--- src/rtl/ram_ctrl_pkg.sv ---
// Shared types and default sizes for the streaming front-end of the 1024 x 20 RAM.
// The CLEAR state is only reachable when RAM_CTRL_CLEAR_EN is defined.
package ram_ctrl_pkg;

  localparam int DEF_DATA_W = 20;
  localparam int DEF_ADDR_W = 10;
  localparam int DEF_LEN_W  = DEF_ADDR_W + 1;

  typedef enum logic [1:0] {
    CLEAR = 2'd0,
    IDLE  = 2'd1,
    READ  = 2'd2
  } ctrl_state_t;

endpackage

--- src/rtl/ram_rd_pipe.sv ---
// Read-return path: delays the issue/last flags by two cycles to match the RAM's
// registered-address latency, and registers ram_q into rd_data.
module ram_rd_pipe
  import ram_ctrl_pkg::*;
#(
  parameter int DATA_W = DEF_DATA_W
) (
  input  logic              clk,
  input  logic              rst,
  input  logic              issue,
  input  logic              issue_last,
  input  logic [DATA_W-1:0] ram_q,
  output logic              rd_valid,
  output logic              rd_last,
  output logic [DATA_W-1:0] rd_data
);

  logic stage_valid;
  logic stage_last;

  // ram_q for an issued address is valid exactly when stage_valid is high
  always_ff @(posedge clk) begin
    if (rst) begin
      stage_valid <= 1'b0;
      stage_last  <= 1'b0;
      rd_valid    <= 1'b0;
      rd_last     <= 1'b0;
      rd_data     <= '0;
    end else begin
      stage_valid <= issue;
      stage_last  <= issue && issue_last;
      rd_valid    <= stage_valid;
      rd_last     <= stage_last;
      if (stage_valid) rd_data <= ram_q;
    end
  end

endmodule

--- src/rtl/ram_stream_ctrl.sv ---
// Owns the single RAM port: arbitrates a write stream against read bursts.
// Define RAM_CTRL_CLEAR_EN to zero the whole RAM after every reset.
module ram_stream_ctrl
  import ram_ctrl_pkg::*;
#(
  parameter int DATA_W = DEF_DATA_W,
  parameter int ADDR_W = DEF_ADDR_W
) (
  input  logic              clk,
  input  logic              rst,
  input  logic              wr_valid,
  input  logic [DATA_W-1:0] wr_data,
  output logic              wr_ready,
  input  logic              rd_cmd_valid,
  input  logic [ADDR_W-1:0] rd_cmd_addr,
  input  logic [ADDR_W:0]   rd_cmd_len,
  output logic              rd_cmd_ready,
  output logic              rd_valid,
  output logic [DATA_W-1:0] rd_data,
  output logic              rd_last,
  output logic [ADDR_W-1:0] wr_ptr,
  output logic              busy,
  output logic [DATA_W-1:0] ram_data,
  output logic [ADDR_W-1:0] ram_addr,
  output logic              ram_we,
  input  logic [DATA_W-1:0] ram_q
);

  localparam int LEN_W = ADDR_W + 1;

  ctrl_state_t       state, state_nxt;
  logic [ADDR_W-1:0] rd_addr, rd_addr_nxt;
  logic [LEN_W-1:0]  rd_cnt, rd_cnt_nxt;
  logic [ADDR_W-1:0] addr_hold;
  logic [DATA_W-1:0] data_hold;
  logic              wr_fire;
  logic              issue;
  logic              issue_last;
`ifdef RAM_CTRL_CLEAR_EN
  logic [ADDR_W-1:0] clr_addr;
`endif

  always_comb begin
    state_nxt    = state;
    rd_addr_nxt  = rd_addr;
    rd_cnt_nxt   = rd_cnt;
    wr_ready     = 1'b0;
    rd_cmd_ready = 1'b0;
    wr_fire      = 1'b0;
    issue        = 1'b0;
    issue_last   = 1'b0;
    busy         = 1'b1;
    ram_we       = 1'b0;
    ram_addr     = addr_hold;
    ram_data     = data_hold;
    case (state)
      IDLE: begin
        busy         = 1'b0;
        rd_cmd_ready = 1'b1;
        wr_ready     = !rd_cmd_valid;
        wr_fire      = wr_valid && !rd_cmd_valid;
        if (wr_fire) begin
          ram_we   = 1'b1;
          ram_addr = wr_ptr;
          ram_data = wr_data;
        end
        // zero-length commands are accepted but start nothing
        if (rd_cmd_valid && (rd_cmd_len != '0)) begin
          rd_addr_nxt = rd_cmd_addr;
          rd_cnt_nxt  = rd_cmd_len;
          state_nxt   = READ;
        end
      end
      READ: begin
        issue       = 1'b1;
        issue_last  = (rd_cnt == LEN_W'(1));
        ram_addr    = rd_addr;
        rd_addr_nxt = rd_addr + 1'b1;
        rd_cnt_nxt  = rd_cnt - 1'b1;
        if (issue_last) state_nxt = IDLE;
      end
`ifdef RAM_CTRL_CLEAR_EN
      CLEAR: begin
        ram_we   = 1'b1;
        ram_addr = clr_addr;
        ram_data = '0;
        if (&clr_addr) state_nxt = IDLE;
      end
`endif
      default: state_nxt = IDLE;
    endcase
    if (rst) ram_we = 1'b0;
  end

  always_ff @(posedge clk) begin
    if (rst) begin
`ifdef RAM_CTRL_CLEAR_EN
      state    <= CLEAR;
      clr_addr <= '0;
`else
      state    <= IDLE;
`endif
      wr_ptr    <= '0;
      rd_addr   <= '0;
      rd_cnt    <= '0;
      addr_hold <= '0;
      data_hold <= '0;
    end else begin
      state     <= state_nxt;
      rd_addr   <= rd_addr_nxt;
      rd_cnt    <= rd_cnt_nxt;
      addr_hold <= ram_addr;
      data_hold <= ram_data;
      if (wr_fire) wr_ptr <= wr_ptr + 1'b1;
`ifdef RAM_CTRL_CLEAR_EN
      if (state == CLEAR) clr_addr <= clr_addr + 1'b1;
`endif
    end
  end

  ram_rd_pipe #(.DATA_W(DATA_W)) u_rd_pipe (
    .clk        (clk),
    .rst        (rst),
    .issue      (issue),
    .issue_last (issue_last),
    .ram_q      (ram_q),
    .rd_valid   (rd_valid),
    .rd_last    (rd_last),
    .rd_data    (rd_data)
  );

endmodule

--- config.mk ---
export PLATFORM = ihp-sg13g2
export DESIGN_NAME = ram_stream_ctrl
export DESIGN_NICKNAME = d
export VERILOG_FILES = /design/src/rtl/ram_ctrl_pkg.sv /design/src/rtl/ram_rd_pipe.sv /design/src/rtl/ram_stream_ctrl.sv
export SDC_FILE = /design/constraint.sdc
export NUM_CORES = 1
export LEC_CHECK = 0
export ABC_CLOCK_PERIOD_IN_PS = 1650
export BUFFER_PORTS_ARGS = -buffer_cell sg13g2_buf_2
export CELL_PAD_IN_SITES_DETAIL_PLACEMENT = 0
export CELL_PAD_IN_SITES_GLOBAL_PLACEMENT = 1
export CORE_MARGIN = 22
export CORE_UTILIZATION = 30
export DETAILED_ROUTE_END_ITERATION = 8
export PLACE_DENSITY_LB_ADDON = 0.12
export SLEW_MARGIN = 20
export SYNTH_ARGS = -nofsm -noshare
export SYNTH_HDL_FRONTEND = slang
export SYNTH_HIERARCHICAL = 1
export SYNTH_SLANG_ARGS = --single-unit
--- constraint.sdc ---
create_clock -name clk -period 1.65 [get_ports clk]
set_input_delay 0.2475 -clock clk [delete_from_list [all_inputs] [get_ports clk]]
set_output_delay 0.2475 -clock clk [all_outputs]
set_load 0.02 [all_outputs]
==> summary.md <==
| Metric | Value |
|---|---|
| Status | `finished, violations left` |
| Failing checks | `max-fanout violations` |
| Post-detailed-route count of antenna-violating nets | `0` |
| Cell Area, Synth | `7760 sq um` |
| Setup CP Type | `reg2out` |
| HPWL Detailed | `approximately 15,000 microns` |
| #FFs+latches synth | `87` |
| Die area | `~42,000 sq um` |
| Unrepaired setup endpoints after global routing | `no` |
| Clk slew on worst S/H paths | `about 30 ps` |
| Pre-Repair DR Iteration Count | `4` |
| Worst-Margin Slew | `375 ps` |
| DRC viols | `0` |
| Vias in the first global route | `3,945` |
| Power density over the cells | `~530 nW/um^2` |
| # IOs | `131` |
| Die H | `205 microns` |
| CTS tree | `done` |
| Synth warn | `4` |
| Max VDD drop | `6060 uV` |
| Global placer's final weighted congestion | `0.581` |
| CP arrival | `1280 ps` |
| Fillers | `1,643` |
| Crit-path slowest cell | `mux2_1` |
| Static Leak | `982 nW` |
| Clk root buf | `buf_8` |
| Die width | `between 200 and 250 microns` |
| Period minus WS final | `1530 ps` |
| First-pass GRT wire length | `around 27,000 microns` |
| Vias per inst | `5.21` |
| Antenna violations before repair | `0` |
| CP Max Fanout | `7` |
| Setup Skew | `about 2.6 ps` |
| Clock Path Buffers | `2` |
| Final period util | `between 90% and 100%` |
| Avg Inst Size Synth | `18.1 sq um` |
| Grt ovf | `0` |
| CTS Buf Count | `17` |
| HP Class | `in2reg` |
| Layout net count | `roughly 750` |
| Slew Limit Fails | `0` |
| Yosys cell types | `35` |
| Kind of start point of the critical path | `register` |
| Critical path's largest stage delay | `220 ps` |
| Starting density of the core | `between 30% and 40%` |
| Fraction of layout cells with a size suffix above 1 | `26.4%` |
| Max-cap viol count | `0` |
| Largest net degree at the start of global routing | `17` |
| Area Growth Syn to Fin | `34.6%` |
| DRT iter0 DRCs | `136` |
| Total Routed Length | `18,100 microns` |
| Worst EP required | `between 1000 and 1500 ps` |
| Max_slew headroom | `roughly 85%` |
| Critical path cell sequence | `nand2b_1 > nor2_2 > buf_8 > buf_1 > mux2_1 > buf_2` |
| Final hold vios | `0` |
| Std-Cell Rows | `42` |
| Register area share after synthesis | `54.9%` |
| Total GRT Usage | `5.89%` |
| Setup violators final | `0` |
| Worst-skew pair later-pin latency | `300 ps` |
| Max Fclk | `655 MHz` |
| Ant. Diodes | `0` |
| Post-Synthesis Cells | `about 430` |
| CTS H-Tree Depth | `4` |
| # port buffers | `130` |
| Core area | `approximately 25,000 sq um` |
| Well-Tap Cells | `0` |
| Final setup TNS | `0 ps` |
| Commonest register cell after synthesis | `dfrbpq_1` |
| Vias | `3,597` |
| Clk sinks | `87` |
| Worst path top cell family by delay | `buffers and inverters` |
| Worst Setup End Kind | `output pin` |
| Wire per inst | `roughly 26 microns` |
| Util after Layout | `approximately two fifths` |
| Buffers and inverters on the worst path | `3` |
| R2R setup slack | `340 ps` |
| Max-fanout violation count | `1` |
-- layout make-up --
| type | instances | area (sq um) | area share (%) |
|---|---|---|---|
| flip-flops and latches | 87 | 4260 | 40.8 |
| clock inverters | 9 | 49.0 | 0.469 |
| tie cells | 87 | 631 | 6.04 |
| repair buffers | 173 | 1540 | 14.7 |
| clock buffers | 17 | 749 | 7.17 |
| multi-input cells | 305 | 3150 | 30.1 |
| inverters | 12 | 70.8 | 0.677 |
-- cells in the mapped netlist (8+ instances only) --
master	n	area share [%]
buf_1	10	0.93
and2_1	30	3.5
o21ai_1	15	1.8
nand3_1	8	0.93
a21oi_2	19	3.6
inv_1	11	0.77
nor2_1	27	2.5
nor3_1	16	1.9
a22oi_1	14	2.0
nand2_1	51	4.8
dfrbpq_1	87	55
mux2_1	20	4.7
a21oi_1	29	3.4
nand2b_1	24	2.8
xor2_1	8	1.5
-- worst register-to-register path: stages (launching register included) --
cell	delay [ps]
dfrbpq_1	170
nand2b_1	120
buf_1	130
nor4_2	350
nand4_1	220
xor2_1	140
nor2_1	60
-- path summary, 6_finish.rpt --
| check | from | endpoint | cells past startpoint |
|---|---|---|---|
| setup / recovery | state[1] | ram_data[0] | 6 |
| hold / removal | ram_q[17] | u_rd_pipe/rd_data[17] | 3 |
| setup reg to reg | state[1] | wr_ptr[8] | 6 |
| hold reg to reg | u_rd_pipe/stage_last | u_rd_pipe/rd_last | 1 |
-- state kept, by name, summed over array words and instances, names as in the netlist --
name	flops
u_rd_pipe/rd_last	1
state	2
u_rd_pipe/rd_data	20
u_rd_pipe/rd_valid	1
u_rd_pipe/stage_valid	1
data_hold	20
rd_cnt	11
u_rd_pipe/stage_last	1
rd_addr	10
addr_hold	10
wr_ptr	10
-- power breakdown --
part           total [W]  internal, W  switching, W
clock network    0.00216      0.00147      0.000687
registers        0.00299      0.00295     0.0000395
logic           0.000423     0.000182      0.000241
-- layer usage --
metal,GRT usage [%],wire length (microns),vias to the layer above
Metal1,-,-,1981
Metal2,14.1,9510,1582
Metal3,9.93,8500,34
Metal4,0,121,0
Metal5,0,0,-
-- timing repair --
item | 4_1_cts | 5_1_grt
setup buffers | 1 | 0
cloned | 0 | 0
hold buffers | 0 | 0
hold endpoints to repair | 0 | 0
setup endpoints to repair | 22 | 11
gates resized for setup | 2 | 6
-- per-stage QoR --
stage	area [sq um]	setup slack (ps)	cells	total power, W	hold WS [ps]
2_1_floorplan	8380	465	514	0.00326	246
3_3_place_gp	9620	237	663	0.00344	252
3_5_place_dp	9620	199	663	0.00344	249
4_1_cts	10400	3.38	690	0.00563	101
5_1_grt	10500	16.1	690	0.00577	101
6_report	10500	124	690	0.00557	120
-- cell usage in the layout (no fill, tap or decap), types with 6 or more instances in the layout --
| cell type | count |
|---|---|
| nor4_1 | 6 |
| nand2_1 | 51 |
| mux2_1 | 20 |
| and2_1 | 30 |
| buf_16 | 16 |
| buf_1 | 35 |
| xor2_1 | 8 |
| tiehi | 87 |
| a221oi_1 | 7 |
| nor2_1 | 26 |
| nand3_1 | 8 |
| a21oi_2 | 19 |
| o21ai_1 | 15 |
| nand2b_1 | 24 |
| inv_1 | 20 |
| a22oi_1 | 14 |
| a21oi_1 | 29 |
| nor3_1 | 16 |
| dfrbpq_1 | 87 |
| buf_2 | 135 |
-- cell families (layout without fill, tap and decap cells) --
kind of cell | Yosys count | count (layout) | synth area share [%]
other cells | 2 | 87 | 0.187
compound gates | 87 | 87 | 12.5
mux | 20 | 20 | 4.67
xor+xnor | 13 | 13 | 2.43
buf+inv | 35 | 211 | 4.42
simple gates | 185 | 185 | 20.9
flops | 87 | 87 | 54.9
Power figures use the tool's default switching activity.
